`src/rtl/cpu_mem_arbiter.sv`:
```
// rtl/cpu_mem_arbiter.sv - fetch/load-store arbiter for one single-port synchronous memory
// Define CPU_MEM_ARB_ROUND_ROBIN_EN to replace data-priority/starvation arbitration with round-robin.
module cpu_mem_arbiter #(
    parameter int ADDR_W     = 32,
    parameter int DATA_W     = 32,
    parameter int MEM_LAT    = 1,
    parameter int STARVE_MAX = 4
) (
    input  logic                clk,
    input  logic                reset,
    input  logic                if_req_valid,
    input  logic [ADDR_W-1:0]   if_req_addr,
    output logic                if_req_ready,
    output logic                if_rsp_valid,
    output logic [DATA_W-1:0]   if_rsp_data,
    input  logic                d_req_valid,
    input  logic                d_req_we,
    input  logic [ADDR_W-1:0]   d_req_addr,
    input  logic [DATA_W-1:0]   d_req_wdata,
    input  logic [DATA_W/8-1:0] d_req_be,
    output logic                d_req_ready,
    output logic                d_rsp_valid,
    output logic [DATA_W-1:0]   d_rsp_data,
    output logic                mem_en,
    output logic [DATA_W/8-1:0] mem_we,
    output logic [ADDR_W-1:0]   mem_addr,
    output logic [DATA_W-1:0]   mem_wdata,
    input  logic [DATA_W-1:0]   mem_rdata,
    output logic                busy
);

    localparam int BE_W = DATA_W / 8;
    localparam logic [3:0] LAT_INIT = 4'(MEM_LAT);

    typedef enum logic [1:0] {IDLE, ISSUE, WAIT, RESP} state_t;

    state_t              state, state_nxt;
    logic [3:0]          lat_cnt;
    logic                owner_d;
    logic [ADDR_W-1:0]   addr_q;
    logic [DATA_W-1:0]   wdata_q;
    logic [BE_W-1:0]     be_q;
    logic                we_q;
    logic                idle;
    logic                grant_d;
    logic                grant_if;
    logic                hs;

    assign idle = (state == IDLE);

`ifdef CPU_MEM_ARB_ROUND_ROBIN_EN
    // Remembers which side won the previous handshake; 1 = data.
    logic last_grant_d;

    assign grant_d = d_req_valid && !(if_req_valid && last_grant_d);

    always_ff @(posedge clk or negedge reset) begin
        if (!reset) begin
            last_grant_d <= 1'b1;
        end else if (hs) begin
            last_grant_d <= grant_d;
        end
    end
`else
    localparam logic [3:0] STARVE_LIM = 4'(STARVE_MAX);
    logic [3:0] starve_cnt;

    assign grant_d = d_req_valid && !(if_req_valid && starve_cnt == STARVE_LIM);

    always_ff @(posedge clk or negedge reset) begin
        if (!reset) begin
            starve_cnt <= 4'd0;
        end else if (idle) begin
            if (!if_req_valid || grant_if) begin
                starve_cnt <= 4'd0;
            end else if (hs && starve_cnt != STARVE_LIM) begin
                starve_cnt <= starve_cnt + 4'd1;
            end
        end
    end
`endif

    assign grant_if     = if_req_valid && !grant_d;
    assign hs           = idle && (grant_d || grant_if);
    // Readies are gated by reset so every output reads 0 while reset is held.
    assign if_req_ready = reset && idle && grant_if;
    assign d_req_ready  = reset && idle && grant_d;

    always_comb begin
        state_nxt = state;
        case (state)
            IDLE:    if (hs) state_nxt = ISSUE;
            ISSUE:   state_nxt = WAIT;
            WAIT:    if (lat_cnt == 4'd1) state_nxt = RESP;
            RESP:    state_nxt = IDLE;
            default: state_nxt = IDLE;
        endcase
    end

    always_ff @(posedge clk or negedge reset) begin
        if (!reset) begin
            state       <= IDLE;
            lat_cnt     <= 4'd0;
            owner_d     <= 1'b0;
            addr_q      <= '0;
            wdata_q     <= '0;
            be_q        <= '0;
            we_q        <= 1'b0;
            if_rsp_data <= '0;
            d_rsp_data  <= '0;
        end else begin
            state <= state_nxt;
            case (state)
                IDLE: begin
                    if (hs) begin
                        owner_d <= grant_d;
                        addr_q  <= grant_d ? d_req_addr : if_req_addr;
                        wdata_q <= grant_d ? d_req_wdata : '0;
                        be_q    <= grant_d ? d_req_be : '0;
                        we_q    <= grant_d && d_req_we;
                    end
                end
                ISSUE: lat_cnt <= LAT_INIT;
                WAIT: begin
                    lat_cnt <= lat_cnt - 4'd1;
                    if (lat_cnt == 4'd1) begin
                        if (owner_d) begin
                            d_rsp_data <= we_q ? '0 : mem_rdata;
                        end else begin
                            if_rsp_data <= mem_rdata;
                        end
                    end
                end
                default: ;
            endcase
        end
    end

    always_comb begin
        mem_en       = (state == ISSUE);
        mem_we       = (mem_en && we_q) ? be_q : '0;
        mem_addr     = mem_en ? addr_q : '0;
        mem_wdata    = mem_en ? wdata_q : '0;
        if_rsp_valid = (state == RESP) && !owner_d;
        d_rsp_valid  = (state == RESP) && owner_d;
        busy         = !idle;
    end

endmodule

```
`config.mk`:
```
export PLATFORM = ihp-sg13g2
export DESIGN_NAME = cpu_mem_arbiter
export DESIGN_NICKNAME = d
export VERILOG_FILES = /design/src/rtl/cpu_mem_arbiter.sv
export SDC_FILE = /design/constraint.sdc
export NUM_CORES = 1
export LEC_CHECK = 0
export BUFFER_PORTS_ARGS = -buffer_cell sg13g2_buf_2
export CAP_MARGIN = 20
export CORE_UTILIZATION = 50
export DETAILED_ROUTE_END_ITERATION = 10
export PLACE_DENSITY = 0.81
export SLEW_MARGIN = 20
export SYNTH_ARGS = -nofsm -noshare
export SYNTH_HDL_FRONTEND = slang
export SYNTH_SLANG_ARGS = --single-unit
```
`constraint.sdc`:
```
create_clock -name clk -period 2.3 [get_ports clk]
set_clock_uncertainty 0.1 [all_clocks]
set_input_delay 0.115 -clock clk [delete_from_list [all_inputs] [get_ports clk]]
set_output_delay 0.115 -clock clk [all_outputs]
set_load 0.02 [all_outputs]
```
Yosys cells after proc, flatten, opt, wreduce, memory -nomap -nowiden
Index checks and enable logic that the tools add are counted.
{"block": "totals", "reg_bits": 144, "in_bits": 137, "output_inout_bits": 138, "wordCells": 61}
{"block": "classes", "add_sub_neg": 2, "n_eq_ne": 8, "mux": 13, "n_bitwise": 1, "n_reduce_logical": 27}
{"operator": "$mux 32", "n": 5}
{"operator": "$mux 4", "n": 4}
{"operator": "$logic_and 1x1->1", "n": 12}
{"operator": "$pmux 2 s4", "n": 1}
{"operator": "$pmux 4 s2", "n": 1}
{"operator": "$reduce_and 2->1", "n": 3}
{"operator": "$reduce_and 3->1", "n": 2}
{"operator": "$logic_not 1->1", "n": 5}
{"operator": "$add 4x1->4 const B", "n": 1}
{"operator": "$eq 2x2->1 const B", "n": 2}
{"operator": "$eq 4x1->1 const B", "n": 1}
{"operator": "$eq 4x3->1 const B", "n": 1}
{"operator": "$mux 2", "n": 2}
{"operator": "$ne 4x3->1 const B", "n": 1}
{"operator": "$reduce_bool 2->1", "n": 2}
{"operator": "$sub 4x1->4 const B", "n": 1}
{"operator": "$eq 2x1->1 const B", "n": 1}
{"operator": "$logic_not 2->1", "n": 1}
{"operator": "$logic_or 1x1->1", "n": 2}
{"operator": "$ne 2x1->1 const B", "n": 1}
{"operator": "$ne 2x2->1 const B", "n": 1}
{"operator": "$not 1->1", "n": 1}

Longest topological paths before layout
Gate-level depths: netlist of run 1.
{"block": "depth", "ltp_word": 11, "depth_mapped": 9, "ltp_nobuf": 4}

Least setup slack after synthesis of run 1
OpenSTA, ideal clock, no wires.
{"block": "synth_path", "kind": "flip-flop to flip-flop", "start": "reg state[1]", "end": "reg if_rsp_data[0]", "arrival_time_ps": 951, "setup_slack_ps": 1127, "stages_incl_launch_ff": 7, "n_path_buf": 2, "period_less_slack_ps": 1173, "path_cell_list": "dfrbpq_1 -> buf_16 -> nor2b_2 -> nand3_1 -> nor2_2 -> buf_8 -> mux2_1"}
{"block": "synth_via", "elab_chain_cells": 2}
{"item": "start: declaration", "line": "37", "text": "state_t state, state_nxt;"}
{"item": "start signal: assignment", "line": "112", "text": "state <= state_nxt;"}
{"item": "$eq 2x2->1", "line": "113", "text": "case (state)"}
{"item": "$reduce_and 3->1 (no line)"}
{"item": "end signal: assignment", "line": "130", "text": "if_rsp_data <= mem_rdata;"}
{"item": "end: declaration", "line": "15", "text": "output logic [DATA_W-1:0] if_rsp_data,"}
Every way passes these cells.
A chain may end at the register's enable or synchronous reset.

Worst setup path after layout of run 1
{"block": "layout_path", "start": "reg starve_cnt[0]", "end": "reg addr_q[8]"}
{"block": "layout_via", "elab_chain_cells": 9}
{"item": "start: declaration", "line": "66", "text": "logic [3:0] starve_cnt;"}
{"item": "start signal: assignment", "line": "77", "text": "starve_cnt <= starve_cnt + 4'd1;"}
{"item": "$eq 4x3->1 *", "line": "68", "text": "assign grant_d = d_req_valid && !(if_req_valid && starve_cnt == STARVE_LIM);"}
{"item": "$logic_and 1x1->1 *", "line": "68"}
{"item": "$logic_not 1->1 *", "line": "68"}
{"item": "$logic_and 1x1->1 *", "line": "68"}
{"item": "$logic_not 1->1", "line": "83", "text": "assign grant_if = if_req_valid && !grant_d;"}
{"item": "$logic_and 1x1->1", "line": "83"}
{"item": "$logic_or 1x1->1", "line": "84", "text": "assign hs = idle && (grant_d || grant_if);"}
{"item": "$logic_and 1x1->1", "line": "84"}
{"item": "$reduce_and 2->1 (no line)"}
{"item": "end signal: assignment", "line": "117", "text": "addr_q <= grant_d ? d_req_addr : if_req_addr;"}
{"item": "end: declaration", "line": "40", "text": "logic [ADDR_W-1:0] addr_q;"}
Mark *: on every way between the ends. The rest lies on a longest branch, timed or not.

==> summary.txt, run 1 <==
Timing
  • Final hold vios: 0
  • Worst Setup Slack, final: 0.1612 ns
  • Fin Setup TNS: 0 ns
  • Crit path time final: 2.139 ns
  • Max-fanout violation count: 1
  • Worst-Margin Slew: 0.4896 ns
  • Fin. max-slew vios: 0
  • Slew HR: 80.47%
  • RSZ-0062 raised after global routing: no
  • Final period util: 92.99%
  • # setup viols final: 0
  • Fmax achieved: 467.6 MHz

Worst setup path
  • Maximum net fanout on the critical path: 8
  • Crit path from: starve_cnt[0]
  • RR Startpoint: starve_cnt[0]
  • CP arrival: 2.27 ns
  • CP Class: reg2reg
  • Reg2reg setup slack: 0.16 ns
  • CP Capture Type: register
  • Critical Path RT: 2.44 ns
  • Crit-path cells: nand3b_1 > o21ai_1 > buf_1 > buf_1 > mux2_1 > dlygate4sd3_1 > mux2_1
  • Slowest-stage cell, CP: dlygate4sd3_1
  • Startpoint types: register
  • Max incr delay on CP: 0.41 ns

Routing
  • First-iteration detailed-routing DRC count: 470
  • Post-route DRC: 0
  • Routed Antenna Nets: 0
  • DRT Pass-1 Iters: 5
  • Final WL: 35870 um
  • Wirelength per Cell: 31.52 um
  • Via count: 6653
  • Via/cell ratio: 5.846

Clock tree
  • Clock sink count: 144
  • CTS buffer count: 49
  • Clock Latency Late Sink: 0.36 ns
  • Root buffer cell: buf_8
  • CTS H-tree depth: 5
  • Post-CTS Hold Buffers: 137
  • CTS tree: built
  • Post-CTS setup buffers: 0
  • Max clock buf depth: 3
  • Clk slew on worst S/H paths: 0.02 ns
  • # resized after CTS: 0

Floorplan
  • Die width: 192.3 um
  • TAP cells: 0
  • Die Span Y: 192.3 um
  • Die footprint: 36990 um^2
  • Core area: 24330 um^2
  • IO Pins: 275
  • Rows: 41
  • Starting density of the core: 50.88%

Power and ir drop
  • Clock group share of total power: 25.6%
  • NetSw: 3.240 mW
  • Leakage: 581.0 nW
  • Cell Int Power: 8.627 mW
  • Net Sw Frac: 27.30%
  • Comb pwr share: 28.4%
  • VDD IR max: 6.141 mV
  • Power density cells: 639.0 nW/um^2
  • Sequential power share: 46.1%

Yosys
  • Simple-Gate Fraction of Synth Area: 14.95%
  • Top cells by area, synth: dfrbpq_1, mux2_1, o21ai_1
  • YS warnings: 1
  • Register area share after synthesis: 56.99%
  • Flops & latches, synth: 144
  • Mux share of post-synthesis cell area: 14.22%
  • Compound-Gate Fraction of Synth Area: 6.259%
  • Ys flop type: dfrbpq_1
  • Yosys top cell by area: dfrbpq_1
  • Main combinational cell family by area after synthesis: simple AND/OR/NAND/NOR gates
  • Post-synth net total: 761
  • Synth unique cells: 29
  • Share of the synthesized area in the top cell type: 56.99%
  • Syn avg cell area: 19.84 um^2
  • Synthesized area: 12380 um^2
  • Post-Synthesis Cells: 624
  • XOR/XNOR Fraction of Synth Area: 0%

Layout
  • Final net count: 1261
  • Area grow syn2layout: 50.04%
  • Area occupied by multi-input gates: 4385 um^2
  • Fill cell count: 823
  • Antenna diode count: 0
  • Register area: 7054 um^2
  • Commonest non-fill, non-tap cells in the layout: buf_2, dfrbpq_1, dlygate4sd3_1
  • Commonest non-fill, non-tap cell in the layout: buf_2
  • Share of post-route cells with drive strength above 1: 29.35%

Run
  • Max-Cap Viols: 0

Place
  • # port buffers: 274
  • Post-Place Setup Slack: 0.6798 ns
  • DPL Wire Length: 21760 um
  • Gp weighted congestion: 0.5965

GRT
  • Vias in the first global route: 6588
  • Gr usage total: 12.67%
  • Final global-route overflow total: 0
  • Initial antenna violation count: 0
  • First-pass GRT wire length: 52260 um
  • Largest net degree at the start of global routing: 17

Status
  • Failing checks: fanout limit
  • Outcome: finished, violations left

Hold path
  • Hold Crit Class: reg2reg
  • Hold path startpoint: wdata_q[27]
[area by class of cell]
| class | count | area share [%] |
|---|---|---|
| sequential | 144 | 37.98 |
| timing repair buffer | 490 | 28.60 |
| multi-input combinational | 398 | 23.61 |
| clock buffer | 49 | 8.099 |
| inverter | 41 | 1.231 |
| clock inverter | 16 | 0.4689 |
[synthesized netlist by cell type (2+ instances only)]
master / instances
a21o_1: 3
and2_1: 72
buf_1: 9
buf_16: 4
buf_2: 13
buf_8: 14
dfrbpq_1: 144
inv_1: 40
mux2_1: 97
nand2_1: 77
nand2b_1: 36
nand3_1: 2
nand4_1: 2
nor2_1: 5
nor2_2: 3
nor2b_1: 4
nor3_1: 7
o21ai_1: 79
or2_1: 3
[through the flow]
stage	hold WS, ns	instances	utilization (%)	instance area [um^2]	total power, mW
floorplan	0.1120	624	-	12380	7.448
global placement	0.1704	936	60.61	14740	8.375
detailed placement	0.1755	936	60.61	14740	8.477
CTS	0.1730	1138	76.35	18570	11.67
global route	0.1775	1138	76.35	18570	12.32
finish	0.1808	1138	76.35	18570	11.87
[flip-flops by register name, indices dropped and copies added, names as in the netlist, 2 cells and up]
name / cells
addr_q: 32
be_q: 4
d_rsp_data: 32
if_rsp_data: 32
lat_cnt: 4
starve_cnt: 4
state: 2
wdata_q: 32
[worst max-delay path, delay by kind of cell (launching register included)]
kind	cells	cell delay, ns
compound gates	1	0.30
flops	1	0.23
simple gates	1	0.13
mux	2	0.34
buf+inv	3	0.90
[power groups by stage]
stage                     sequential, mW  combinational, mW  clock (mW)
final                               5.47               3.36        3.03
after global routing                5.54               3.60        3.17
after CTS                           5.43               3.23        3.01
after detailed placement            5.43               3.04           0
after global placement              5.40               2.97           0
after floorplan                     5.61               1.84           0
[per-layer routing]
layer / GRT usage, % / share of wire (%) / wire [um] / up-vias
Metal1: - / - / - / 3186
Metal2: 34.44 / 54 / 19500 / 3155
Metal3: 17.08 / 39 / 14010 / 308
Metal4: 1.181 / 6.5 / 2349 / 4
Metal5: 0 / 0.017 / 6 / -
[path summary, 6_finish.rpt]
kind,endpoint,cells past startpoint
min,wdata_q[27],2
max,addr_q[8],7
max in group asynchronous,we_q,6
min reg2reg,wdata_q[27],2
min in group asynchronous,addr_q[20],2
max reg2reg,addr_q[8],7
[logic make-up (layout without fill, tap and decap cells)]
group           Yosys count  count (layout)
simple gates            217             217
buf+inv                  82             596
flops                   144             144
mux                      97              97
compound gates           84              84
Power figures use the tool's default switching activity.
==> run 2: changes to the inputs <==
--- a/config.mk
+++ b/config.mk
@@ -7,9 +7,9 @@
 export LEC_CHECK = 0
 export BUFFER_PORTS_ARGS = -buffer_cell sg13g2_buf_2
 export CAP_MARGIN = 20
-export CORE_UTILIZATION = 50
+export CORE_UTILIZATION = 55
 export DETAILED_ROUTE_END_ITERATION = 10
-export PLACE_DENSITY = 0.81
+export PLACE_DENSITY = 0.88
 export SLEW_MARGIN = 20
 export SYNTH_ARGS = -nofsm -noshare
 export SYNTH_HDL_FRONTEND = slang
==> summary.txt, run 2 (synthesized netlist as in run 1, its figures left out) <==
Floorplan
  • Die Span Y: 185.0 um
  • Core area: 22010 um^2
  • Rows: 39
  • IO Pins: 275
  • Die width: 185.0 um
  • Die footprint: 34230 um^2
  • TAP cells: 0
  • Starting density of the core: 56.25%

Layout
  • Antenna diode count: 0
  • Fill cell count: 615
  • Commonest non-fill, non-tap cell in the layout: buf_2
  • Final net count: 1258
  • Share of post-route cells with drive strength above 1: 29.34%
  • Register area: 7054 um^2
  • Commonest non-fill, non-tap cells in the layout: buf_2, dfrbpq_1, dlygate4sd3_1
  • Area occupied by multi-input gates: 4385 um^2
  • Area grow syn2layout: 49.74%

GRT
  • Initial antenna violation count: 0
  • Largest net degree at the start of global routing: 17
  • Vias in the first global route: 7021
  • Gr usage total: 15.30%
  • Final global-route overflow total: 0
  • First-pass GRT wire length: 57740 um

Routing
  • DRT Pass-1 Iters: 5
  • Via/cell ratio: 6.222
  • Metal3 WL: 15080 um
  • First-iteration detailed-routing DRC count: 713
  • Post-route DRC: 0
  • Wirelength per Cell: 34.95 um
  • Routed Antenna Nets: 0
  • Top sig layer: Metal5
  • DR WL Metal4: 4470 um
  • Wire length on Metal2: 20100 um
  • Via count: 7062
  • Final WL: 39660 um

Power and ir drop
  • Power density cells: 647.9 nW/um^2
  • Leakage: 439.8 nW
  • Total power: 12.01 mW
  • VDD IR max: 12.00 mV

Timing
  • Worst Setup Slack, final: 0.07723 ns
  • Crit path time final: 2.223 ns
  • Max-fanout violation count: 1
  • Final period util: 96.64%
  • RSZ-0062 raised after global routing: no
  • Fin Setup TNS: 0 ns
  • Slew HR: 82.28%
  • Worst-Margin Slew: 0.4444 ns
  • Fin. max-slew vios: 0
  • Fmax achieved: 449.9 MHz
  • Final hold vios: 0
  • # setup viols final: 0

Clock tree
  • Clk slew on worst S/H paths: 0.03 ns
  • Root buffer cell: buf_8
  • Post-CTS setup buffers: 0
  • Max clock buf depth: 3
  • CTS buffer count: 49
  • Clock sink count: 144
  • Clock Latency Late Sink: 0.36 ns
  • CTS tree: built
  • CTS H-tree depth: 5

Run
  • Max-Cap Viols: 0

Worst setup path
  • Critical Path RT: 2.44 ns
  • Startpoint types: register
  • Max incr delay on CP: 0.41 ns
  • Slowest-stage cell, CP: dlygate4sd3_1
  • CP Capture Type: register
  • CP Buf/Inv Count: 3
  • CP Class: reg2reg
  • Maximum net fanout on the critical path: 7
  • Crit-path cells: nand3b_1 > o21ai_1 > buf_2 > buf_1 > mux2_1 > dlygate4sd3_1 > mux2_1
  • Top delay family on crit path: buffers and inverters
  • CP most frequent cell: mux2_1
  • CP arrival: 2.37 ns

Status
  • Outcome: finished, violations left
  • Failing checks: fanout limit

Place
  • # port buffers: 274
  • DPL Wire Length: 21930 um
  • Gp weighted congestion: 0.6082
  • Post-Place Setup Slack: 0.6793 ns

Hold path
  • Hold Crit Class: reg2reg
run 2: cell type report:
| type | count | area share (%) |
|---|---|---|
| sequential | 144 | 38.06 |
| timing repair buffer | 487 | 28.46 |
| multi-input combinational | 398 | 23.66 |
| clock buffer | 49 | 8.116 |
| inverter | 41 | 1.233 |
| clock inverter | 16 | 0.4699 |
run 2: worst paths after layout:
check / start / to / slack [ns] / cells after the start
min reg2reg: wdata_q[21] / wdata_q[21] / 0.18 / 2
max in group asynchronous: reset / wdata_q[27] / 1.01 / 5
min: wdata_q[21] / wdata_q[21] / 0.18 / 2
max: starve_cnt[2] / addr_q[19] / 0.08 / 7
min in group asynchronous: reset / state[1] / 0.31 / 2
max reg2reg: starve_cnt[2] / addr_q[19] / 0.08 / 7
run 2: routing by layer:
metal	global-route usage (%)	vias to the layer above
Metal5	0	-
Metal4	2.652	4
Metal3	20.00	505
Metal2	41.22	3376
Metal1	-	3177
run 2: metrics by stage:
step | cell area, um^2 | hold WS [ns] | utilization, % | std cells
6_report | 18530 | 0.1838 | 84.22 | 1135
3_5_place_dp | 14720 | 0.1752 | 66.90 | 934
4_1_cts | 18530 | 0.1682 | 84.22 | 1135
5_1_grt | 18530 | 0.1798 | 84.22 | 1135
2_1_floorplan | 12380 | 0.1120 | - | 624
3_3_place_gp | 14720 | 0.1700 | 66.90 | 934
run 2: where the power goes:
group          internal (mW)  switching (mW)
logic                   1.54            1.88
registers               5.00           0.520
clock network           2.08           0.982
run 2: repair_timing:
item                                   in CTS  in global routing
resized for setup                           0                  0
endpoints found under the hold margin     138                  0
hold buffers                              136                  0
run 2: tightest hold or removal path, cell delays in order, from the launching register on:
cell,delay (ns)
dfrbpq_1,0.17
nand2_1,0.03
o21ai_1,0.04
